This run uses the IHP SG13G2 PDK with a modified .lib file. The gates' delay, capacitance and power values were changed, so the results differ from those of the original IHP SG13G2. The other PDK files (.lef, .gds, wire RC) are unchanged.

<file path="src/rtl/code_loader_pkg.sv">
// Shared types and constants for the boot code loader.
package code_loader_pkg;

  localparam int LEN_BYTES  = 4;
  localparam int WORD_BYTES = 4;

  typedef enum logic [2:0] {
    IDLE  = 3'd0,
    LEN   = 3'd1,
    DATA  = 3'd2,
    WRITE = 3'd3,
    RESP  = 3'd4,
    DONE  = 3'd5,
    ERROR = 3'd6
  } state_t;

  // Byte address of code word idx; 32-bit wrap-around is intentional.
  function automatic logic [31:0] word_addr(input logic [31:0] base, input logic [31:0] idx);
    return base + {idx[29:0], 2'b00};
  endfunction

endpackage

</file>
<file path="src/rtl/ibex_data_bus.sv">
// Simple request/grant data bus used to write the code RAM.
interface ibex_data_bus;
  logic        req;
  logic        gnt;
  logic        rvalid;
  logic        err;
  logic        we;
  logic [3:0]  be;
  logic [31:0] addr;
  logic [31:0] wdata;

  modport master (output req, we, be, addr, wdata, input gnt, rvalid, err);
  modport slave  (input req, we, be, addr, wdata, output gnt, rvalid, err);
endinterface

</file>
<file path="src/rtl/code_loader_word_assembler.sv">
// Packs a byte stream little-endian into 32-bit words (first byte -> [7:0]).
module word_assembler
  import code_loader_pkg::*;
(
  input  logic        clk,
  input  logic        rst_n,
  input  logic        clr,
  input  logic        byte_valid,
  input  logic [7:0]  byte_data,
  output logic [31:0] word,
  output logic [31:0] word_next,
  output logic        word_valid
);

  logic [1:0] byte_cnt;

  // Next value shifts the new byte in at the top so the first byte ends at [7:0].
  assign word_next  = {byte_data, word[31:8]};
  assign word_valid = byte_valid && (byte_cnt == 2'(WORD_BYTES - 1));

  // Shift register and wrapping 2-bit byte counter.
  always_ff @(posedge clk or negedge rst_n) begin
    if (!rst_n) begin
      word     <= '0;
      byte_cnt <= '0;
    end else if (clr) begin
      word     <= '0;
      byte_cnt <= '0;
    end else if (byte_valid) begin
      word     <= word_next;
      byte_cnt <= byte_cnt + 2'd1;
    end
  end

endmodule

</file>
<file path="src/rtl/code_loader.sv">
// Streams a length-prefixed code image from a byte source into code RAM,
// then releases the core for fetch.
//
// state | meaning
// IDLE  | after reset, waiting for start
// LEN   | collecting the 4-byte little-endian word count
// DATA  | collecting the 4 bytes of the next code word
// WRITE | bus request held until granted
// RESP  | waiting for the write response
// DONE  | image written, fetch enabled
// ERROR | length out of range or bus error, core stays halted
module code_loader
  import code_loader_pkg::*;
#(
  parameter logic [31:0] BASE_ADDR = 32'h0000_0000,
  parameter int unsigned MAX_WORDS = 4096
) (
  input  logic                 clk,
  input  logic                 rst_n,
  input  logic                 start,
  input  logic                 rx_valid,
  input  logic [7:0]           rx_data,
  output logic                 rx_ready,
  ibex_data_bus.master         data_bus,
  output logic                 busy,
  output logic                 done,
  output logic                 error,
  output logic                 fetch_enable
);

  state_t      state_q;
  logic [31:0] len_q;
  logic [31:0] idx_q;
  logic        start_ok;
  logic        byte_fire;
  logic [31:0] asm_word;
  logic [31:0] asm_word_next;
  logic        asm_word_valid;

  assign start_ok  = start && (state_q == IDLE || state_q == DONE || state_q == ERROR);
  assign rx_ready  = (state_q == LEN) || (state_q == DATA);
  assign byte_fire = rx_valid && rx_ready;

  word_assembler u_asm (
    .clk        (clk),
    .rst_n      (rst_n),
    .clr        (start_ok),
    .byte_valid (byte_fire),
    .byte_data  (rx_data),
    .word       (asm_word),
    .word_next  (asm_word_next),
    .word_valid (asm_word_valid)
  );

  // Load sequencing: length header, then per-word collect / write / response.
  always_ff @(posedge clk or negedge rst_n) begin
    if (!rst_n) begin
      state_q <= IDLE;
      len_q   <= '0;
      idx_q   <= '0;
    end else begin
      case (state_q)
        IDLE, DONE, ERROR: begin
          if (start_ok) begin
            state_q <= LEN;
            len_q   <= '0;
            idx_q   <= '0;
          end
        end
        LEN: begin
          if (asm_word_valid) begin
            len_q <= asm_word_next;
            if (asm_word_next == 32'd0)                 state_q <= DONE;
            else if (asm_word_next > 32'(MAX_WORDS))    state_q <= ERROR;
            else                                        state_q <= DATA;
          end
        end
        DATA: begin
          if (asm_word_valid) state_q <= WRITE;
        end
        WRITE: begin
          if (data_bus.gnt) state_q <= RESP;
        end
        RESP: begin
          if (data_bus.rvalid) begin
            if (data_bus.err) begin
              state_q <= ERROR;
            end else begin
              idx_q <= idx_q + 32'd1;
              if (idx_q + 32'd1 == len_q) state_q <= DONE;
              else                        state_q <= DATA;
            end
          end
        end
        default: state_q <= IDLE;
      endcase
    end
  end

  // Bus outputs are only non-zero while a write is being offered.
  always_comb begin
    data_bus.req   = 1'b0;
    data_bus.we    = 1'b0;
    data_bus.be    = 4'h0;
    data_bus.addr  = 32'h0;
    data_bus.wdata = 32'h0;
    if (state_q == WRITE) begin
      data_bus.req   = 1'b1;
      data_bus.we    = 1'b1;
      data_bus.be    = 4'hF;
      data_bus.addr  = word_addr(BASE_ADDR, idx_q);
      data_bus.wdata = asm_word;
    end
  end

  // Status decode.
  always_comb begin
    busy         = (state_q == LEN) || (state_q == DATA) || (state_q == WRITE) || (state_q == RESP);
    done         = (state_q == DONE);
    error        = (state_q == ERROR);
    fetch_enable = done;
  end

endmodule
</file>
<file path="src/flat_wrapper.sv">
// flat-port wrapper written by rule: the top's interface ports become plain ports
module code_loader_flat import code_loader_pkg::*;
#(
  parameter logic [31:0] BASE_ADDR = 32'h0000_0000,
  parameter int unsigned MAX_WORDS = 4096
)
  (clk, rst_n, start, rx_valid, rx_data, rx_ready, busy, done, error, fetch_enable, data_bus_req, data_bus_we, data_bus_be, data_bus_addr, data_bus_wdata, data_bus_gnt, data_bus_rvalid, data_bus_err);
  ibex_data_bus data_bus_i ();
  input  logic clk;
  input  logic rst_n;
  input  logic start;
  input  logic rx_valid;
  input  logic [7:0] rx_data;
  output logic rx_ready;
  output logic busy;
  output logic done;
  output logic error;
  output logic fetch_enable;
  output wire logic [$bits(data_bus_i.req)-1:0] data_bus_req;
  output wire logic [$bits(data_bus_i.we)-1:0] data_bus_we;
  output wire logic [$bits(data_bus_i.be)-1:0] data_bus_be;
  output wire logic [$bits(data_bus_i.addr)-1:0] data_bus_addr;
  output wire logic [$bits(data_bus_i.wdata)-1:0] data_bus_wdata;
  input wire logic [$bits(data_bus_i.gnt)-1:0] data_bus_gnt;
  input wire logic [$bits(data_bus_i.rvalid)-1:0] data_bus_rvalid;
  input wire logic [$bits(data_bus_i.err)-1:0] data_bus_err;
  assign data_bus_req = data_bus_i.req;
  assign data_bus_we = data_bus_i.we;
  assign data_bus_be = data_bus_i.be;
  assign data_bus_addr = data_bus_i.addr;
  assign data_bus_wdata = data_bus_i.wdata;
  assign data_bus_i.gnt = data_bus_gnt;
  assign data_bus_i.rvalid = data_bus_rvalid;
  assign data_bus_i.err = data_bus_err;
  code_loader #(.BASE_ADDR(BASE_ADDR), .MAX_WORDS(MAX_WORDS)) u_core (.clk(clk), .rst_n(rst_n), .start(start), .rx_valid(rx_valid), .rx_data(rx_data), .rx_ready(rx_ready), .data_bus(data_bus_i), .busy(busy), .done(done), .error(error), .fetch_enable(fetch_enable));
endmodule
</file>
<file path="config.mk">
export PLATFORM = ihp-sg13g2
export DESIGN_NAME = code_loader_flat
export DESIGN_NICKNAME = d
export VERILOG_FILES = /design/src/rtl/code_loader_pkg.sv /design/src/rtl/ibex_data_bus.sv /design/src/rtl/code_loader_word_assembler.sv /design/src/rtl/code_loader.sv /design/src/flat_wrapper.sv
export SDC_FILE = /design/constraint.sdc
export NUM_CORES = 1
export LEC_CHECK = 0
export BUFFER_PORTS_ARGS = -buffer_cell sg13g2_buf_2
export CORE_UTILIZATION = 50
export CTS_CLUSTER_SIZE = 5
export DETAILED_ROUTE_END_ITERATION = 6
export LIB_FILES = /design/modified/sg13g2_stdcell_typ_1p20V_25C.lib
export PLACE_DENSITY = 0.68
export SLEW_MARGIN = 20
export SYNTH_ARGS = -nofsm -noshare
export SYNTH_HDL_FRONTEND = slang
export SYNTH_SLANG_ARGS = --single-unit
</file>
<file path="constraint.sdc">
create_clock -name clk -period 4.5 [get_ports clk]
set_clock_uncertainty 0.05 [all_clocks]
set_input_delay 1.125 -clock clk [delete_from_list [all_inputs] [get_ports clk]]
set_output_delay 1.125 -clock clk [all_outputs]
set_load 0.005 [all_outputs]
</file>
<file path="ihp-sg13g2_excerpts/config.mk">
# From ihp-sg13g2/config.mk (excerpt)
# A value set with ?= is a default, which the design's own settings replace.
export DONT_USE_CELLS += \
sg13g2_lgcp_1 \
sg13g2_sighold \
sg13g2_slgcp_1 \
sg13g2_dfrbp_2
export MIN_ROUTING_LAYER    ?= Metal2
export MAX_ROUTING_LAYER    ?= Metal5
</file>
<file path="ihp-sg13g2_excerpts/tech.lef">
# From ihp-sg13g2/lef/sg13g2_tech.lef (excerpt)
LAYER Metal1
  TYPE ROUTING ;
  DIRECTION HORIZONTAL ;
  PITCH 0.42 ;
  WIDTH 0.16 ;
END Metal1
LAYER Metal2
  TYPE ROUTING ;
  DIRECTION VERTICAL ;
  PITCH 0.48 ;
  WIDTH 0.20 ;
END Metal2
LAYER Metal3
  TYPE ROUTING ;
  DIRECTION HORIZONTAL ;
  PITCH 0.42 ;
  WIDTH 0.20 ;
END Metal3
LAYER Metal4
  TYPE ROUTING ;
  DIRECTION VERTICAL ;
  PITCH 0.48 ;
  WIDTH 0.20 ;
END Metal4
LAYER Metal5
  TYPE ROUTING ;
  DIRECTION HORIZONTAL ;
  PITCH 0.42 ;
  WIDTH 0.20 ;
END Metal5
# From ihp-sg13g2/lef/sg13g2_stdcell.lef (excerpt)
SITE CoreSite
  CLASS CORE ;
  SIZE 0.48 BY 3.78 ;
END CoreSite
</file>
<file path="ihp-sg13g2_excerpts/setRC.tcl">
# From ihp-sg13g2/setRC.tcl (excerpt)
# Resistance in kohm and capacitance in pF, per um of wire. Final timing uses extracted values instead.
set_layer_rc -layer Metal2 -resistance 2.53519E-03 -capacitance 1.69121E-04
set_layer_rc -layer Metal3 -resistance 1.54329E-03 -capacitance 1.82832E-04
set_layer_rc -layer Metal4 -resistance 6.31424E-04 -capacitance 1.66454E-04
set_layer_rc -layer Metal5 -resistance 6.84051E-04 -capacitance 8.57431E-05
set_wire_rc -signal -resistance 2.07259E-03 -capacitance 1.73072E-04
set_wire_rc -clock -resistance 2.48603E-03 -capacitance 1.44812E-04
</file>
<file path="ihp-sg13g2_excerpts/modified/cells.lib">
/* Modified .lib (not the original IHP SG13G2 values) */
/* Excerpt of the modified library that the flow read. Cells: for some kinds of gate, the type with
   the most total area after synthesis of run 1. It also covers part of the worst setup path after
   layout of run 1. Delay tables are given for some arcs of that path, cut to the rows and columns
   near its slews and loads. Further tables are examples, with their first few index points only.
   Other cells, attributes and tables are omitted. */
/* /design/modified/sg13g2_stdcell_typ_1p20V_25C.lib (modified) */
library (sg13g2_stdcell_typ_1p20V_25C) {
  delay_model : table_lookup;
  capacitive_load_unit (1,pf);
  leakage_power_unit : "1pW";
  time_unit : "1ns";
  voltage_unit : "1V";
  input_threshold_pct_fall : 50;
  input_threshold_pct_rise : 50;
  nom_voltage : 1.2;
  output_threshold_pct_fall : 50;
  output_threshold_pct_rise : 50;
  slew_lower_threshold_pct_fall : 20;
  slew_lower_threshold_pct_rise : 20;
  slew_upper_threshold_pct_fall : 80;
  slew_upper_threshold_pct_rise : 80;
  power_lut_template (POWER_7x7ds1) {
    variable_1 : input_transition_time;
    variable_2 : total_output_net_capacitance;
  }
  lu_table_template (TIMING_DELAY_7x7ds1) {
    variable_1 : input_net_transition;
    variable_2 : total_output_net_capacitance;
  }
  power_lut_template (passive_POWER_7x1ds1) {
    variable_1 : input_transition_time;
  }
  cell (sg13g2_a21oi_1) {
    area : 9.072;
    cell_leakage_power : 80.1339;
    pin (Y) {
      direction : "output";
      function : "!((A1*A2)+B1)";
      timing () {
        related_pin : "A1";
        timing_sense : negative_unate;
        timing_type : combinational;
        cell_rise (TIMING_DELAY_7x7ds1) {
          index_1 ("0.0186, 0.0966");
          index_2 ("0.001, 0.0234");
          values ( \
            "0.087253, 0.332388", \
            "0.135125, 0.392761" \
          );
        }
      }
    }
    pin (A1) {
      direction : "input";
      capacitance : 0.00274267;
    }
    pin (A2) {
      direction : "input";
      capacitance : 0.00277504;
    }
    pin (B1) {
      direction : "input";
      capacitance : 0.00261924;
    }
  }
  cell (sg13g2_and2_1) {
    area : 9.072;
    cell_leakage_power : 140.362;
    pin (X) {
      direction : "output";
      function : "(A*B)";
      timing () {
        related_pin : "A";
        timing_sense : positive_unate;
        timing_type : combinational;
        cell_rise (TIMING_DELAY_7x7ds1) {
          index_1 ("0.0186, 0.0966");
          index_2 ("0.001, 0.0234, 0.039");
          values ( \
            "0.0815459, 0.166151, 0.219906", \
            "0.121139, 0.206941, 0.260603" \
          );
        }
      }
    }
    pin (A) {
      direction : "input";
      capacitance : 0.00310192;
    }
    pin (B) {
      direction : "input";
      capacitance : 0.00309407;
    }
  }
  cell (sg13g2_buf_1) {
    area : 7.2576;
    cell_leakage_power : 77.2219;
    pin (X) {
      direction : "output";
      function : "A";
      timing () {
        related_pin : "A";
        timing_sense : positive_unate;
        timing_type : combinational;
        cell_fall (TIMING_DELAY_7x7ds1) {
          index_1 ("0.174, 0.3294");
          index_2 ("0.0234, 0.039, 0.0648");
          values ( \
            "0.266446, 0.323591, 0.417467", \
            "0.31718, 0.37417, 0.468151" \
          );
        }
      }
    }
    pin (A) {
      direction : "input";
      capacitance : 0.00255763;
    }
  }
  cell (sg13g2_buf_2) {
    area : 9.072;
    pin (X) {
      direction : "output";
      function : "A";
      timing () {
        related_pin : "A";
        timing_sense : positive_unate;
        timing_type : combinational;
        cell_rise (TIMING_DELAY_7x7ds1) {
          index_1 ("0.0966, 0.174, 0.3294");
          index_2 ("0.001, 0.0468");
          values ( \
            "0.152419, 0.268498", \
            "0.191905, 0.310399", \
            "0.249051, 0.374439" \
          );
        }
      }
    }
    pin (A) {
      direction : "input";
      capacitance : 0.00295976;
    }
  }
  cell (sg13g2_dfrbpq_1) {
    area : 48.9888;
    cell_leakage_power : 408.413;
    pin (Q) {
      direction : "output";
      function : "IQ";
      timing () {
        related_pin : "CLK";
        timing_sense : non_unate;
        timing_type : rising_edge;
        cell_fall (TIMING_DELAY_7x7ds1) {
          index_1 ("0.0186, 0.0966");
          index_2 ("0.0234, 0.039");
          values ( \
            "0.393142, 0.458214", \
            "0.464084, 0.529414" \
          );
        }
      }
    }
    pin (CLK) {
      direction : "input";
      capacitance : 0.00246502;
      internal_power () {
        rise_power (passive_POWER_7x1ds1) {
          index_1 ("0.0186, 0.0966");
          values ( \
            "0.0156865, 0.0151379" \
          );
        }
      }
    }
    pin (D) {
      direction : "input";
      capacitance : 0.00126346;
    }
    pin (RESET_B) {
      direction : "input";
      capacitance : 0.00452713;
    }
    ff (IQ,IQN) {
      clear : "RESET_B'";
      clocked_on : "CLK";
      next_state : "D";
    }
  }
  cell (sg13g2_inv_1) {
    area : 5.4432;
    cell_leakage_power : 50.4026;
    pin (Y) {
      direction : "output";
      function : "!(A)";
      timing () {
        related_pin : "A";
        timing_sense : negative_unate;
        timing_type : combinational;
        cell_rise (TIMING_DELAY_7x7ds1) {
          index_1 ("0.0186, 0.0966, 0.174, 0.3294");
          index_2 ("0.001, 0.0234");
          values ( \
            "0.0392786, 0.162153", \
            "0.0760818, 0.243294", \
            "0.0944673, 0.307567", \
            "0.117369, 0.406996" \
          );
        }
      }
    }
    pin (A) {
      direction : "input";
      capacitance : 0.00335492;
    }
  }
  cell (sg13g2_mux2_1) {
    area : 18.144;
    cell_leakage_power : 125.633;
    pin (X) {
      direction : "output";
      function : "(!S*A0)+(S*A1)";
      timing () {
        related_pin : "A0";
        timing_sense : positive_unate;
        timing_type : combinational;
        cell_rise (TIMING_DELAY_7x7ds1) {
          index_1 ("0.0186, 0.0966");
          index_2 ("0.001, 0.0234");
          values ( \
            "0.101869, 0.192928", \
            "0.147661, 0.239148" \
          );
        }
      }
    }
    pin (A0) {
      direction : "input";
      capacitance : 0.00228005;
    }
    pin (A1) {
      direction : "input";
      capacitance : 0.00236538;
    }
    pin (S) {
      direction : "input";
      capacitance : 0.00414125;
    }
  }
  cell (sg13g2_nand2_1) {
    area : 7.2576;
    cell_leakage_power : 65.8089;
    pin (Y) {
      direction : "output";
      function : "!(A*B)";
      timing () {
        related_pin : "A";
        timing_sense : negative_unate;
        timing_type : combinational;
        cell_fall (TIMING_DELAY_7x7ds1) {
          index_1 ("0.174, 0.3294");
          index_2 ("0.001, 0.0234");
          values ( \
            "0.0809004, 0.247474", \
            "0.102501, 0.316301" \
          );
        }
      }
      internal_power () {
        related_pin : "B";
        rise_power (POWER_7x7ds1) {
          index_1 ("0.0186, 0.0966");
          index_2 ("0.001, 0.0234, 0.039");
          values ( \
            "0.00257032, 0.00276473, 0.00273221", \
            "0.00236931, 0.00258536, 0.0025922" \
          );
        }
      }
    }
    pin (A) {
      direction : "input";
      capacitance : 0.00317452;
    }
    pin (B) {
      direction : "input";
      capacitance : 0.00327593;
    }
  }
  cell (sg13g2_nor3_1) {
    area : 9.072;
    cell_leakage_power : 46.5912;
    pin (Y) {
      direction : "output";
      function : "!(A+B+C)";
      timing () {
        related_pin : "C";
        timing_sense : negative_unate;
        timing_type : combinational;
        cell_rise (TIMING_DELAY_7x7ds1) {
          index_1 ("0.0186, 0.0966, 0.174");
          index_2 ("0.001, 0.0234");
          values ( \
            "0.100595, 0.468302", \
            "0.146268, 0.522136", \
            "0.176408, 0.577634" \
          );
        }
      }
    }
    pin (A) {
      direction : "input";
      capacitance : 0.00379383;
    }
    pin (B) {
      direction : "input";
      capacitance : 0.00380805;
    }
    pin (C) {
      direction : "input";
      capacitance : 0.00365244;
    }
  }
  cell (sg13g2_o21ai_1) {
    area : 9.072;
    cell_leakage_power : 102.578;
    pin (Y) {
      direction : "output";
      function : "!((A1+A2)*B1)";
      timing () {
        related_pin : "A1";
        timing_sense : negative_unate;
        timing_type : combinational;
        cell_rise (TIMING_DELAY_7x7ds1) {
          index_1 ("0.0186, 0.0966, 0.174");
          index_2 ("0.001, 0.0234, 0.039");
          values ( \
            "0.0775361, 0.259407, 0.383941", \
            "0.110604, 0.296997, 0.42186", \
            "0.132105, 0.329167, 0.454487" \
          );
        }
      }
      internal_power () {
        related_pin : "B1";
        rise_power (POWER_7x7ds1) {
          index_1 ("0.0186, 0.0966");
          index_2 ("0.001, 0.0234, 0.039");
          values ( \
            "0.00239933, 0.00312693, 0.00311613", \
            "0.00218205, 0.00279254, 0.00284775" \
          );
        }
      }
    }
    pin (A1) {
      direction : "input";
      capacitance : 0.00397843;
    }
    pin (A2) {
      direction : "input";
      capacitance : 0.00394191;
    }
    pin (B1) {
      direction : "input";
      capacitance : 0.00378736;
    }
  }
  cell (sg13g2_or2_1) {
    area : 9.072;
    cell_leakage_power : 103.406;
    pin (X) {
      direction : "output";
      function : "(A+B)";
      timing () {
        related_pin : "A";
        timing_sense : positive_unate;
        timing_type : combinational;
        cell_rise (TIMING_DELAY_7x7ds1) {
          index_1 ("0.0186, 0.0966, 0.174");
          index_2 ("0.001, 0.0234, 0.039");
          values ( \
            "0.069331, 0.150479, 0.203902", \
            "0.115042, 0.196834, 0.250322", \
            "0.144521, 0.227383, 0.28082" \
          );
        }
      }
    }
    pin (A) {
      direction : "input";
      capacitance : 0.00209844;
    }
    pin (B) {
      direction : "input";
      capacitance : 0.00195255;
    }
  }
  cell (sg13g2_tielo) {
    area : 7.2576;
    cell_leakage_power : 30.6594;
    pin (L_LO) {
      direction : "output";
      function : "0";
    }
  }
  cell (sg13g2_xnor2_1) {
    area : 14.5152;
    cell_leakage_power : 155.814;
    pin (Y) {
      direction : "output";
      function : "!(A^B)";
      timing () {
        related_pin : "A";
        timing_sense : non_unate;
        timing_type : combinational;
        cell_rise (TIMING_DELAY_7x7ds1) {
          index_1 ("0.0186, 0.0966, 0.174");
          index_2 ("0.001, 0.0234, 0.039");
          values ( \
            "0.0848579, 0.290807, 0.431101", \
            "0.127823, 0.340989, 0.481851", \
            "0.154514, 0.384333, 0.526411" \
          );
        }
      }
    }
    pin (A) {
      direction : "input";
      capacitance : 0.00668993;
    }
    pin (B) {
      direction : "input";
      capacitance : 0.00605509;
    }
  }
}
</file>
Results with the modified .lib:
Yosys cells after proc, flatten, opt, wreduce, memory -nomap -nowiden
Cells that the tools add are included.

word-level totals
  register bits after elaboration = 101
  bits of input ports = 15
  output and inout bits = 75
  word-level logic and storage cells = 63

cells by class
  add/sub/neg operators = 2
  $lt $le $gt $ge = 1
  eq/ne operators = 14
  mux-type cells = 24
  reduce and logical (&&, ||, !) cells = 17

operator list
  operator                                                                            number
  32-bit 2-to-1 mux                                                                   8
  32-bit one-hot mux with 2 select lines                                              2
  32-bit by 1-bit adder with 32-bit output (second input constant)                    1
  32-bit equality test                                                                1
  32-bit by 13-bit greater-than comparator with 1-bit output (second input constant)  1
  32-bit logical NOT                                                                  1
  3-bit 2-to-1 mux                                                                    9
  3-bit one-hot mux with 5 select lines                                               1
  3-bit equality test (second input constant)                                         3
  3-bit by 2-bit equality test with 1-bit output (second input constant)              2
  2-bit by 1-bit inequality test with 1-bit output (second input constant)            3
  2-bit inequality test (second input constant)                                       3
  2-bit nonzero test                                                                  3
  1-bit logical OR                                                                    5
  5-bit AND reduction                                                                 1
  2-bit 2-to-1 mux                                                                    2
  4-bit 2-to-1 mux                                                                    1
  4-bit AND reduction                                                                 1
  3-bit by 1-bit equality test with 1-bit output (second input constant)              1
  1-bit logical AND                                                                   3
  3-bit logical NOT                                                                   1
  3-bit AND reduction                                                                 1
  3-bit OR reduction                                                                  1
  2-bit by 1-bit adder with 2-bit output (second input constant)                      1
  2 further kinds                                                                     2

Longest topological paths before layout
Gate-level depths: netlist of run 1.

  depth in word-level cells = 6
  mapped depth = 11
  mapped depth without buffers = 8

Cells and area by module
A second synthesis of run 1 with hierarchy kept.

second synthesis, totals
  cell total of the unflattened synthesis = 843
  area, all modules = 12,228.9 um^2

by module, submodules not included
  module          instances  cells an instance  area each (um^2)  seq. area each (um^2)
  code_loader     1          664                8,928.5           3,282.2
  word_assembler  1          179                3,300.4           1,665.6

Worst setup path after synthesis of run 1
Ideal clock, no wire load.

  kind = register to output
  start point = register u_core.state_q[0]
  end point = output data_bus_be[0]
  data arrival time = 2,288 ps
  required time = 3,325 ps
  setup slack = 1,037 ps
  stages on the path, launching flop included = 9
  cell sequence = dfrbpq_1 buf_1 buf_1 nand2_1 buf_1 nor2_1 buf_1 buf_1 buf_1

between the ends
  longest elaborated chain between the ends = 2

ends and longest elaborated chain
  item                                            line                RTL
  from (decl)                                     code_loader.sv:31   state_t state_q;
  from (signal assigned)                          code_loader.sv:58   state_q <= IDLE;
  from (signal assigned)                          code_loader.sv:65   state_q <= LEN;
  from (signal assigned)                          code_loader.sv:73   if (asm_word_next == 32'd0) state_q <= DONE;
  3-bit by 2-bit equality test with 1-bit output  code_loader.sv:107  if (state_q == WRITE) begin
  4-bit 2-to-1 mux                                code_loader.sv:107
  to (decl)                                       flat_wrapper.sv:21  output wire logic [$bits(data_bus_i.be)-1:0] data_bus_be;

No other way between the ends.

Worst setup path in the final report of run 1
  start point = register u_core.state_q[2]
  end point = output data_bus_wdata[29]

between the ends
  longest elaborated chain between the ends = 2

ends and longest elaborated chain
  item                                            line                RTL
  3-bit by 2-bit equality test with 1-bit output  code_loader.sv:107
  32-bit 2-to-1 mux                               code_loader.sv:107
  to (decl)                                       flat_wrapper.sv:23  output wire logic [$bits(data_bus_i.wdata)-1:0] data_bus_wdata;

No other way between the ends.

Cells and area after synthesis of run 1, for the excerpt's cell types
instances and area
  library cell                   number  area (um^2)
  dfrbpq_1                       101     4,947.9
  o21ai_1                        109     988.8
  nand2_1                        106     769.3
  buf_1                          64      464.5
  nor3_1                         51      462.7
  a21oi_1                        45      408.2
  and2_1                         43      390.1
  xnor2_1                        22      319.3
  inv_1                          48      261.3
  mux2_1                         8       145.2
  buf_2                          3       27.2
  or2_1                          3       27.2
  tielo                          1       7.3
  types not in the excerpt (23)  235     2,719.7
  total                          839     11,938.6

Cell delays on the worst setup path of the routed design of run 1
Extracted parasitics: loads include the wires, and delays are computed at the effective capacitance, not at the whole load.

launch
  kind = register to output
  clock arrival at the launching flip-flop = 0.5588 ns

arcs
  library cell  arc       edges         input wire delay (ns)  input transition (ns)  fanout  load (pF)  cell delay (ns)
  dfrbpq_1      CLK -> Q  rise -> fall  0.0000                 0.0572                 5       0.0242     0.4314
  inv_1         A -> Y    fall -> rise  0.0005                 0.1508                 4       0.0223     0.2784
  nand2_1       A -> Y    rise -> fall  0.0002                 0.2428                 4       0.0208     0.2556
  buf_1         A -> X    fall -> fall  0.0003                 0.2148                 8       0.0405     0.3418
  buf_1         A -> X    fall -> fall  0.0009                 0.2142                 8       0.0381     0.3329
  buf_1         A -> X    fall -> fall  0.0006                 0.2025                 7       0.0310     0.3034
  nor3_1        C -> Y    fall -> rise  0.0003                 0.1680                 1       0.0059     0.2621
  buf_2         A -> X    rise -> rise  0.0001                 0.2370                 1       0.0090     0.2364

at the end point
  data arrival time = 3.0039 ns
  required time = 3.3250 ns
  setup slack = 0.3211 ns

Results with the modified .lib:
==> run summary, run 1 <==
The flow ran to the end, but the final reports show violations. The final reports fail on fanout limit. TritonCTS built the clock tree.

IR analysis of the VDD net gives a maximum drop of 0.00605 V. The run gives 0 as the residual antenna-violating net count after detailed routing. The initial antenna violation count was 0; the max-slew violation count was 0. The average instance in the mapped netlist occupies 14.2 um2. After detailed routing, the average wire length per cell comes to 27.5 um. The width of the die was 190 um.

The fraction of final layout cells with drive strength greater than 1 was 0.129; the total of flip-flops plus latches after synthesis was 101. The total grt overflow is 0, and the buffer levels on the longest clock path is 2. TritonCTS created 17 clock buffers. Dividing the detail-routed via count by the number of cells gives 6.51. The synthesized netlist occupies a cell area of 11900 um2.

Setup repair after global routing left no endpoint under its margin. The logs give 17 for the maximum number of pins on one net before global-route repair and 0 for the final setup violation count. The total clock sinks was 101.

The well tap count is 0, and the number of endpoints with negative hold slack in the final report is 0. Sum of routed wire segments on Metal2: 13100 um. The overall power of the completed layout is 4.10 mW, and the count of buffers inserted at the top-level ports is 87.

Across all hold checks on the routed design, the worst slack comes to 499 ps. For the number of max-cap violations, the log shows 0. The most used flip-flop cell after synthesis is sg13g2_dfrbpq_1. CTS placed an instance of sg13g2_buf_8 at the clock tree root. For this run, the top clock speed supported by timing is 239 MHz. Leading area contributor after synthesis: sg13g2_dfrbpq_1. The number of max-fanout violations in the final report is 1. The worst setup path is captured at a primary output. The pre-antenna-repair detailed-routing pass consisted of 5 iterations. The final layout contains 969 nets. The tools report the number of warnings printed during yosys synthesis as 1. The die covers 35900 um2. Die extent in y: 190 um. The type of the worst setup path was reg2out. The multi-input combinational cells in the finished layout cover a total of 5770 um2. After detailed routing, the number of remaining DRC violations is 0.

In this run, the number of DRC markers left after iteration 0 of detailed routing was 472. Data on the critical path arrives at its endpoint at 3000 ps. Initial cell density of the core: 0.512. For the pin with the worst max-slew slack, the measured transition is 801 ps. The tools report the sequential fraction of the synthesis area as 0.414.

The final critical path time including I/O delays and setup is 4180 ps, and the layout filler cell count is 1297. Once placement finished, the instance area stood at 12500 um2. The count of hold buffers inserted by post-cts repair came out at 0. By area the synthesized netlist is led by sg13g2_dfrbpq_1 41%, sg13g2_o21ai_1 8.3%, sg13g2_nand2_1 6.4%. The area share of the largest cell type after synthesis is 0.414, and the placeable core region is 23300 um2.

After detailed routing, the total wire length is 26500 um. The worst hold path belongs to the class reg2reg. Most common cell after layout, fill and taps aside: sg13g2_o21ai_1. The via count of the routed design is 6273. The tools report the total routing usage reported by global routing as 0.100. The run gives 12100 um as the total Metal3 wirelength after detailed routing. Detailed placement ended at an HPWL of 21000 um.

Of all nets on the critical path, the largest fanout is 8. The netlist uses 36 different library cells. The run gives 4 as the H-tree depth reported by CTS.

Once layout is done, the placed cells without fillers occupy 13300 um2. Adding up every negative setup slack in the final design gives 0 ps. The number of cells on the worst reg-to-reg path is 8. The final weighted congestion in routability-driven placement is 0.557.

The library cells used most frequently in the layout, excluding fill and tap cells, are 109 x sg13g2_o21ai_1, 106 x sg13g2_nand2_1, 106 x sg13g2_buf_1. Instance count along the most critical hold path: 2. 90 I/O pins were placed.

The worst-case headroom to the max-slew limit is 0.681, and the share of the clock period used by the worst path is 0.929. 0 antenna diodes ended up in the layout. Clock latency on the worst-skew pair, taken at its later pin, is 560 ps.

STA classifies the critical path startpoint as a flop. The area growth from synthesis to layout was 11.7%. The run gives 6308 as the via count of the first global-routing pass. For the critical path data required time, the log shows 3320 ps. Detailed-routed wire length on Metal4: 1270 um. The initialized floorplan defines 40 standard-cell rows. The global-route wire length before repair is 41700 um, and the sequential standard cell area is 4950 um2. For this design the static power due to leakage is 403 nW. The clock transition at the registers of the reported paths was 60 ps. After technology mapping, the gate count stands at 839.

The power density normalized to cell area is 307 nW/um2.
[cells in the mapped netlist (13+ instances only)]
library cell,count
sg13g2_and2_1,43
sg13g2_xnor2_1,22
sg13g2_nor2b_1,16
sg13g2_nand4_1,18
sg13g2_a21oi_1,45
sg13g2_nor2_1,42
sg13g2_nor3_1,51
sg13g2_xor2_1,13
sg13g2_buf_8,16
sg13g2_dfrbpq_1,101
sg13g2_nand2_1,106
sg13g2_nand3_1,50
sg13g2_nor4_1,19
sg13g2_inv_1,48
sg13g2_o21ai_1,109
sg13g2_buf_1,64
[path summary, 6_finish.rpt]
check	startpoint	to	slack (ps)
min in group asynchronous	rst_n	u_core.len_q[21]	1260
worst min-delay path	u_core.len_q[5]	u_core.len_q[5]	500
max in group asynchronous	rst_n	u_core.len_q[30]	2220
worst max-delay path	u_core.state_q[2]	data_bus_wdata[29]	320
worst min register to register	u_core.len_q[5]	u_core.len_q[5]	500
worst max register to register	u_core.idx_q[7]	u_core.state_q[2]	430
[what timing repair did]
| item | 4_1_cts | 5_1_grt |
|---|---|---|
| resized for setup | 0 | 3 |
| endpoints found under the setup margin | 0 | 9 |
| setup buffers | 0 | 1 |
[flip-flops by register name, summed over array words and instances (netlist names)]
name / flops
u_core.idx_q: 32
u_core.len_q: 32
u_core.u_asm.word: 32
u_core.state_q: 3
u_core.u_asm.byte_cnt: 2
[cell families after synthesis]
family                    share of synthesized area
AOI/OAI and AO/OA                             0.128
DFF                                           0.414
and+or+nand+nor                               0.297
muxes                                        0.0138
xor gates and xnor gates                     0.0426
other                                      0.000608
buffers and inverters                         0.103
[metal layers]
layer   track usage  part of all wire  vias up
Metal2        0.246              0.49     2887
Metal5            0            0.0024        -
Metal1            -                 -     3152
Metal4      0.00211             0.048        8
Metal3        0.161              0.46      226
[per-stage QoR]
step	setup slack (ps)	instances	util
6_report	321	963	0.572
5_1_grt	70.7	963	0.572
4_1_cts	262	962	0.571
3_5_place_dp	355	934	0.535
3_3_place_gp	580	934	0.535
2_1_floorplan	1040	840	-
[power by group]
part,internal (mW),switching (mW)
clock network,0.901,0.276
logic,0.340,0.536
registers,1.96,0.0865
total,3.20,0.899
[critical path, cell delays in order, from the launching register on]
cell and delay (ps):
sg13g2_dfrbpq_1 430, sg13g2_inv_1 280, sg13g2_nand2_1 260, sg13g2_buf_1 340, sg13g2_buf_1 330, sg13g2_buf_1 300
sg13g2_nor3_1 260, sg13g2_buf_2 240
[layout make-up]
| type | instances | share of cell area |
|---|---|---|
| Timing Repair Buffer | 185 | 0.113 |
| Multi-Input combinational cell | 599 | 0.433 |
| Clock buffer | 28 | 0.0622 |
| Sequential cell | 101 | 0.371 |
| Inverter | 48 | 0.0196 |
| Tie cell | 2 | 0.00109 |
No activity file was read; power rests on OpenSTA's default activity.
==> run 2: changes to the inputs <==
--- a/config.mk
+++ b/config.mk
@@ -14,4 +14,5 @@
 export SLEW_MARGIN = 20
 export SYNTH_ARGS = -nofsm -noshare
 export SYNTH_HDL_FRONTEND = slang
+export SYNTH_HIERARCHICAL = 1
 export SYNTH_SLANG_ARGS = --single-unit
Results with the modified .lib:
==> run 2 against run 1 <==
The flow still finishes with violations (fanout limit). Sequential power up 2%. Via count down 5.5%. Sequential share of layout area about the same. Non-clock buffer count down 5. Core utilization fell by 2.1 points. Setup slack better by 61 ps. Critical path type unchanged. Design area about the same. Highest routed layer unchanged. Register-to-register slack improved by 30 ps.
==> run summary, run 2 <==
The run gives 843 (+0.48%) as the number of instances in the synthesized netlist. The global-route wire length before repair was 38700 um (-7.2%). Grouping stages by cell kind, the critical path spends the most delay in simple AND/OR/NAND/NOR gates. The post-route worst hold slack is 513 ps (+14.2 ps). After synthesis, the cell types taking the most area are sg13g2_dfrbpq_1 40%, sg13g2_o21ai_1 7.4%, sg13g2_nand2_1 6.5%.

The total grt overflow was 0 (unchanged). Setup repair after global routing left no endpoint under its margin. The via count of the routed design is 5930 (-5.5%). In this run the worst hold path is classified as reg2reg. The flow ran to the end, but the final reports show violations. The power density normalized to cell area was 316 nW/um2 (+2.8%). For the detailed router's first-iteration violation count, the log shows 418 (-11%). The count of unresolved DRC violations after routing is 0 (unchanged). For the final cell count without fillers, the log shows 938 (-2.6%).

The tools report the area of the die as 36600 um2 (+2.0%). The largest individual stage delay along the critical path comes from the cell sg13g2_dfrbpq_1. The routed via count divided by cell count is 6.32 (-2.9%).

Category of the worst setup path capture point: a primary output. The cell with the most instances after synthesis is sg13g2_nand2_1. The width of the die was 191 um (+0.98%).

The number of endpoints with negative hold slack in the final report is 0 (unchanged), and the total clock sinks is 101 (unchanged). Post-placement worst setup slack: 459 ps (+105 ps). The data arrival time of the critical path came out at 2940 ps (-60 ps). The library cells used most frequently in the layout, excluding fill and tap cells, are 109 x sg13g2_nand2_1, 101 x sg13g2_dfrbpq_1, 100 x sg13g2_buf_1, 100 x sg13g2_o21ai_1, 91 x sg13g2_buf_2. The total of flip-flops plus latches after synthesis came out at 101 (unchanged). Half-perimeter wire length after detailed placement: 19200 um (-8.4%).

The sequential fraction of the synthesis area was 0.405 (-0.00984). The mean cell area of the mapped netlist is 14.5 um2 (+1.9%), and the transition at the pin with the smallest max-transition slack is 764 ps (-36.7 ps). The run gives 5947 (-5.7%) as the via count of the first global-routing pass.

The proportion of synthesized area in mux cells is 0.00890 (-0.00493). Type of element launching the critical path: a flop. The biggest area contributor in the post-synthesis netlist is sg13g2_dfrbpq_1. The tools report the critical path data required time as 3320 ps (about the same).

The area growth from synthesis to layout is 8.90%, and the post-synthesis compound-gate area fraction is 0.144 (+0.0160). The number of distinct library cells after synthesis was 34 (-5.6%); the critical-path maximum fanout was 8 (unchanged). The tools report the total number of nets in the final design as 944 (-2.6%). For the total routing usage reported by global routing, the log shows 0.0910 (-0.00900). The tools report the initial antenna violation count as 0 (unchanged). The final critical path time including I/O delays and setup was 4120 ps (-61.2 ps); the sequential standard cell area was 4950 um2 (unchanged). TritonCTS built the clock tree.

The logs give 24200 um2 (+3.8%) for the placeable core region and 2 (unchanged) for the buffer levels on the longest clock path. The worst-case headroom to the max-slew limit was 0.695 (+0.0146). For the number of detailed-route iterations in the first pass, the log shows 5 (unchanged). The maximum number of pins on one net before global-route repair is 17 (unchanged). The average wire length per cell after detail routing is 26.2 um (-4.9%), and the leakage power total is 436 nW (+8.3%). The worst path setup slack after routing was 382 ps (+61.2 ps); the number of max-cap violations was 0 (unchanged). The run gives 0 (unchanged) as the residual antenna-violating net count after detailed routing. The stage delay of the slowest cell on the critical path came out at 530 ps (+100 ps). Synthesized-area fraction occupied by xor and xnor cells: 0.0487 (+0.00611). Walking the worst path, the cells encountered are nor2b_2 -> and2_1 -> buf_1 -> buf_1 -> and2_1 -> buf_2.

The internal power is 3.31 mW (+3.4%), and the final setup violation count is 0 (unchanged). The number of warnings printed during yosys synthesis came out at 5 (+4). The cell count after placement was 910 (-2.6%). The post-synthesis instance area is 12200 um2 (+2.4%), and the highest achievable clock rate is 243 MHz (+1.5%).

The fraction of power consumed by sequential logic is 0.498 (about the same). Final cell utilization of the core: 0.551 (-0.0214). The area of the multi-input gates was 5970 um2 (+3.6%).

For the count of hold buffers inserted by post-cts repair, the log shows 0 (unchanged). For the clock network power share, the log shows 0.280 (-0.007). In the final layout, the registers with the most flip-flops are u_core/idx_q: 32 flops, u_core/len_q: 32 flops, u_core/u_asm/word: 32 flops. The max-slew violation count was 0 (unchanged); the layout filler cell count was 1376 (+6.1%).

The number of antenna diodes is 0 (unchanged), and the boundary pin count is 90 (unchanged). The switching component of the power is 0.900 mW (+0.17%). The peak ir drop on the vdd network came out at 0.00652 V (+7.9%). For the number of CTS-inserted buffers, the log shows 17 (unchanged). CTS placed an instance of sg13g2_buf_8 at the clock tree root. The run gives 560 ps (about the same) as the clock insertion delay at the later pin of the skew report. By area, the combinational part of the netlist is dominated by simple AND/OR/NAND/NOR gates. The reg2reg setup slack is 460 ps (+30 ps), and the H-tree depth reported by CTS is 4 (unchanged).

The checks that failed: fanout limit. The synthesized-area fraction occupied by and/or/nand/nor cells came out at 0.287 (-0.0108). The initial cell density of the core came out at 0.506 (-0.00664). The critical path in this run is classified as reg2out. The standard-cell row count is 41 (+2.5%). The count of buffers inserted at the top-level ports is 87 (unchanged). Counting instances in the post-synthesis netlist gives the leading cell types as 109 x sg13g2_nand2_1, 101 x sg13g2_dfrbpq_1, 100 x sg13g2_o21ai_1, 79 x sg13g2_buf_1, 69 x sg13g2_and2_1. The area share of the largest cell type after synthesis was 0.405 (-0.00984).

The number of buffer and inverter instances along the worst setup path was 3 (-2). The run gives 0.222 (+0.008) as the power share of the combinational group. The die extent in y was 191 um (+0.98%); the number of max-fanout violations in the final report was 1 (unchanged). The total routed wirelength was 24600 um (-7.4%); the switching share of power was 0.214 (-0.00533). The tools report the summed negative setup slack over all endpoints as 0 ps (unchanged). The clock transition at the registers of the reported paths was 60 ps (about the same); the share of the clock period used by the worst path was 0.915 (-0.0136). The tools report the well tap count as 0 (unchanged).

Fraction of final layout cells with drive strength greater than 1: 0.181 (+0.0525). Primary flip-flop cell chosen by synthesis mapping: sg13g2_dfrbpq_1. The run gives 0.546 (-2.0%) as the final weighted congestion in routability-driven placement. Most common cell after layout, fill and taps aside: sg13g2_nand2_1.
run 2: per-stage QoR:
step	area, um2	total power [mW]
detailed placement	12500	3.05
CTS	13300	4.22
global placement	12500	3.03
global route	13300	4.36
finish	13300	4.21
floorplan	12200	2.91
run 2: cells by family after synthesis:
| kind of cell | count (synthesis) |
|---|---|
| simple gates | 394 |
| compound gates | 171 |
| buf+inv | 129 |
| flops | 101 |
| xor+xnor | 41 |
| mux | 6 |
| other cells | 1 |
run 2: repair_timing:
action                                  CTS  global route
setup buffers                             0             0
resized for setup                         0             1
endpoints found under the setup margin    0            14
run 2: worst paths after layout:
kind                                         to               from  depth (start not counted)
max                           data_bus_wdata[2]  u_core/state_q[0]                          6
min                            u_core/len_q[29]   u_core/len_q[29]                          2
max reg2reg                   u_core/state_q[2]    u_core/idx_q[2]                          8
min reg2reg                    u_core/len_q[29]   u_core/len_q[29]                          2
max in group asynchronous      u_core/idx_q[21]              rst_n                          4
min in group asynchronous  u_core/u_asm/word[1]              rst_n                          1
run 2: worst register-to-register path, stage delays in order, from the launching register on:
cell and delay, ps:
sg13g2_dfrbpq_1 540, sg13g2_and4_1 420, sg13g2_nand4_1 480, sg13g2_nor4_1 630, sg13g2_mux2_1 360, sg13g2_nor4_1 330
sg13g2_and4_1 310, sg13g2_nand4_1 250, sg13g2_a221oi_1 350
run 2: area by class of cell:
class / count / area share
inverters: 15 / 0.00613
tie cells: 2 / 0.00109
repair buffers: 180 / 0.110
clock buffers: 28 / 0.0623
multi-input cells: 612 / 0.449
flip-flops and latches: 101 / 0.372
run 2: power by group through the flow:
stage / Clock [mW] / Combinational, mW / Sequential (mW)
detailed placement: 0 / 0.927 / 2.13
global placement: 0 / 0.904 / 2.12
floorplan: 0 / 0.849 / 2.06
CTS: 1.19 / 0.930 / 2.09
finish: 1.18 / 0.935 / 2.09
global route: 1.23 / 1.02 / 2.11
run 2: metal layers:
metal	track usage	vias to the layer above	wire length, um	part of all wire
Metal4	0.00329	2	972	0.040
Metal3	0.145	176	11100	0.45
Metal2	0.224	2736	12500	0.51
Metal1	-	3016	-	-
Metal5	0	-	1	0.000041
==> run 3: changes to the inputs <==
--- a/config.mk
+++ b/config.mk
@@ -5,12 +5,15 @@
 export SDC_FILE = /design/constraint.sdc
 export NUM_CORES = 1
 export LEC_CHECK = 0
+export ABC_AREA = 1
+export ABC_CLOCK_PERIOD_IN_PS = 4500
 export BUFFER_PORTS_ARGS = -buffer_cell sg13g2_buf_2
+export CAP_MARGIN = 0
 export CORE_UTILIZATION = 50
 export CTS_CLUSTER_SIZE = 5
 export DETAILED_ROUTE_END_ITERATION = 6
 export LIB_FILES = /design/modified/sg13g2_stdcell_typ_1p20V_25C.lib
-export PLACE_DENSITY = 0.68
+export PLACE_DENSITY = 0.69
 export SLEW_MARGIN = 20
 export SYNTH_ARGS = -nofsm -noshare
 export SYNTH_HDL_FRONTEND = slang
Results with the modified .lib:
==> run 3 against run 2 <==
The run ends with fanout limit, setup timing unresolved. Total power is 3.8% lower. Routed wire length is 15% lower. First-iteration DRC count is 44% lower. Register-to-register slack worse by 630 ps. Non-clock buffer count is 11 higher. Sequential power hardly changed. Count of clock-buffer cells in the layout stayed put. Die area is 7.7% lower. Flip-flop and latch count stayed put. Hold slack worse by 27 ps. Synthesized area is 9.4% lower. Largest cell class is now sequential cells.
==> run summary, run 3 <==
The via count of the first global-routing pass is 5714 (-3.9%), and the summed area of non-filler cells in the final layout is 12800 um2 (-3.8%). Worst-case headroom to the max-slew limit: 0.693 (-0.00238). Post-synthesis instance area: 11100 um2 (-9.4%).

The width of the die was 184 um (-3.9%). The number of max-fanout violations in the final report came out at 1 (unchanged). The initial antenna violation count came out at 0 (unchanged). For the half-perimeter wire length after detailed placement, the log shows 16500 um (-14%). The mean cell area of the mapped netlist works out to 12.6 um2 (-13%). Leaving out fill and tap cells, the most frequent cells in the layout are 260 x sg13g2_nand2_1, 156 x sg13g2_inv_1, 112 x sg13g2_buf_1. The routed via count divided by cell count is 5.48 (-13%), and the internal power is 3.21 mW (-3.0%). The tools report the type of element launching the critical path as a flop. The critical path data required time was 4780 ps (+1460 ps). By area the synthesized netlist is led by sg13g2_dfrbpq_1 45%, sg13g2_nand2_1 17%, sg13g2_o21ai_1 8.4%. The run gives 3 (+3) as the final setup violation count.

The logs give 33700 um (-13%) for the global-route wire length before repair and 0 (unchanged) for the number of antenna diodes. The area of the die is 33800 um2 (-7.7%), and the sequential fraction of the synthesis area is 0.447 (+0.0420). The switching share of power is 0.207 (-0.00677), and the number of endpoints with negative hold slack in the final report is 0 (unchanged).

The data arrival time of the critical path is 4950 ps (+2010 ps). Peak ir drop on the vdd network: 0.00874 V (+34%). The share of the clock period used by the worst path works out to 1.04 (+0.123). The area growth from synthesis to layout is 15.6%. The detailed router's first-iteration violation count was 235 (-44%).

The area share of the largest cell type after synthesis is 0.447 (+0.0420), and the maximum number of pins on one net before global-route repair is 17 (unchanged). After synthesis, the most frequently instantiated cells are 263 x sg13g2_nand2_1, 158 x sg13g2_inv_1, 102 x sg13g2_o21ai_1, 101 x sg13g2_dfrbpq_1, 69 x sg13g2_buf_1. The total routing usage reported by global routing was 0.0848 (-0.00615); the number of distinct library cells after synthesis was 26 (-24%). The transition at the pin with the smallest max-transition slack works out to 770 ps (+5.97 ps). The total of flip-flops plus latches after synthesis is 101 (unchanged).

The tools report the well tap count as 0 (unchanged). The number of instances in the synthesized netlist is 881 (+4.5%). The die extent in y was 184 um (-3.9%). Initial cell density of the core: 0.507 (+0.000864). The residual antenna-violating net count after detailed routing is 0 (unchanged), and the clock transition at the registers of the reported paths is 60 ps (about the same).

The run gives -213 ps (-672 ps) as the post-placement worst setup slack. The power density normalized to cell area is 316 nW/um2 (about the same), and the count of buffers inserted at the top-level ports is 87 (unchanged). The worst setup path is captured at a flop. Number of detailed-route iterations in the first pass: 4 (-1). The final weighted congestion in routability-driven placement is 0.516 (-5.3%). The source of the worst hold timing path was u_core/idx_q[30]. The clock insertion delay at the later pin of the skew report is 550 ps (about the same).

The switching component of the power was 0.838 mW (-6.8%). The count of unresolved DRC violations after routing was 0 (unchanged). The total number of nets in the final design came out at 1030 (+9.1%). For this run, the leading register cell type out of synthesis is sg13g2_dfrbpq_1.

The flow ran to the end, but the final reports show violations. The standard-cell row count came out at 39 (-4.9%). The placeable core region was 21900 um2 (-9.6%). The origin of the critical flop-to-flop path is u_core/idx_q[1]. The min-delay analysis places its worst path in the category reg2reg. The type of the worst setup path is reg2reg.

The largest registers in the layout are u_core/idx_q: 32 flops, u_core/len_q: 32 flops, u_core/u_asm/word: 32 flops. For the final cell utilization of the core, the log shows 0.586 (+0.0351). The launch point of the worst path was u_core/idx_q[1]. Cell with the most instances after synthesis: sg13g2_nand2_1. The root buffer selected by CTS was sg13g2_buf_8. The power share of the combinational group came out at 0.199 (-0.023). The total clock sinks came out at 101 (unchanged). The tools report the max-slew violation count as 0 (unchanged). The average wire length per cell after detail routing works out to 20.5 um (-22%).

Setup repair after global routing could not meet its margin everywhere. The run gives 0.287 (+0.007) as the clock network power share. The number of warnings printed during yosys synthesis came out at 5 (unchanged). For the leakage power total, the log shows 367 nW (-16%).

The H-tree depth reported by CTS was 4 (unchanged). The final reports fail on fanout limit, setup timing. The buffer levels on the longest clock path is 2 (unchanged), and the fraction of power consumed by sequential logic is 0.514 (+0.016). Critical-path maximum fanout: 4 (-4).

The number of max-cap violations was 0 (unchanged). The total placed instance area was 11800 um2 (-5.6%); the fraction of final layout cells with drive strength greater than 1 was 0.135 (-0.0465). The total grt overflow is 0 (unchanged).

The leading area contributor after synthesis was sg13g2_dfrbpq_1. Total routed wirelength: 21000 um (-15%). The highest achievable clock rate came out at 214 MHz (-12%).

The tools report the boundary pin count as 90 (unchanged). The final critical path time including I/O delays and setup is 4670 ps (+556 ps). The tools report the number of CTS-inserted buffers as 17 (unchanged).

Most common cell after layout, fill and taps aside: sg13g2_nand2_1. The via count of the routed design was 5613 (-5.3%). The run gives -173 ps (-556 ps) as the worst path setup slack after routing. TritonCTS built the clock tree.
## run 3: final timing paths
| path | endpoint | slack (ps) | cells past startpoint |
|---|---|---|---|
| max in group asynchronous | u_core/u_asm/word[6] | 2470 | 3 |
| min reg2reg | u_core/idx_q[30] | 490 | 2 |
| max | u_core/state_q[1] | -170 | 24 |
| min in group asynchronous | u_core/idx_q[29] | 1000 | 1 |
| min | u_core/idx_q[30] | 490 | 2 |
| max reg2reg | u_core/state_q[1] | -170 | 24 |
## run 3: layer usage
metal   vias up  routed length [um]  track usage
Metal1     3044                   -            -
Metal2     2463               10100        0.193
Metal3      104               10300        0.150
Metal4        2                 550            0
Metal5        -                   5            0
## run 3: per-stage QoR
| step | instances | hold WS, ps | TNS (ps) | total power [mW] |
|---|---|---|---|---|
| finish | 1024 | 486 | -504 | 4.05 |
| global route | 1024 | 503 | -2020 | 4.19 |
| CTS | 1019 | 486 | -220 | 4.06 |
| detailed placement | 972 | 454 | -554 | 2.91 |
| global placement | 972 | 448 | 0 | 2.90 |
| floorplan | 882 | 428 | -513 | 2.73 |
## run 3: kinds of logic after synthesis
logic type / count (synthesis) / synth area share
buffers and inverters: 240 / 0.142
DFF: 101 / 0.447
AOI/OAI and AO/OA: 102 / 0.0835
xor gates and xnor gates: 6 / 0.00786
and+or+nand+nor: 431 / 0.320
other: 1 / 0.000655
## run 3: worst max-delay path, stage by stage, from the launching register on
cell             delay [ps]
sg13g2_dfrbpq_1         370
sg13g2_nand3_1          200
sg13g2_inv_2            100
sg13g2_nand4_1          210
sg13g2_inv_2            110
sg13g2_nand4_1          230
sg13g2_nor2_2           170
sg13g2_nand4_1          240
sg13g2_nor2_2           200
sg13g2_nand4_1          290
sg13g2_nor2_2           180
sg13g2_nand4_1          190
sg13g2_buf_4            220
sg13g2_nor2_2           110
sg13g2_nand4_1          260
sg13g2_nor2_2           260
sg13g2_nand2_2          140
sg13g2_nand3_1           80
sg13g2_nand4_1          180
sg13g2_nor2_2           250
sg13g2_nand2_2          120
sg13g2_nand2_2           60
sg13g2_nand2b_2          60
sg13g2_o21ai_1           70
sg13g2_inv_2             90
## run 3: layout make-up
type,count,area [um2]
multi-input combinational,539,4560
clock buffer,28,829
inverter,163,900
fill,1261,9050
timing repair buffer,191,1550
sequential,101,4950
tie,2,14.5
## run 3: power groups by stage
stage          Clock [mW]  Sequential, mW  Combinational (mW)
2_1_floorplan           0            2.06               0.673
3_3_place_gp            0            2.11               0.787
3_5_place_dp            0            2.11               0.799
4_1_cts              1.17            2.08               0.803
5_1_grt              1.21            2.09               0.893
6_report             1.16            2.08               0.806
## run 3: what timing repair did
| action | CTS | global route |
|---|---|---|
| pin swaps | 8 | 3 |
| setup endpoints to repair | 3 | 4 |
| setup buffers | 19 | 5 |
| cloned | 0 | 0 |
| gates resized for setup | 1 | 3 |
| hold buffers | 0 | 0 |
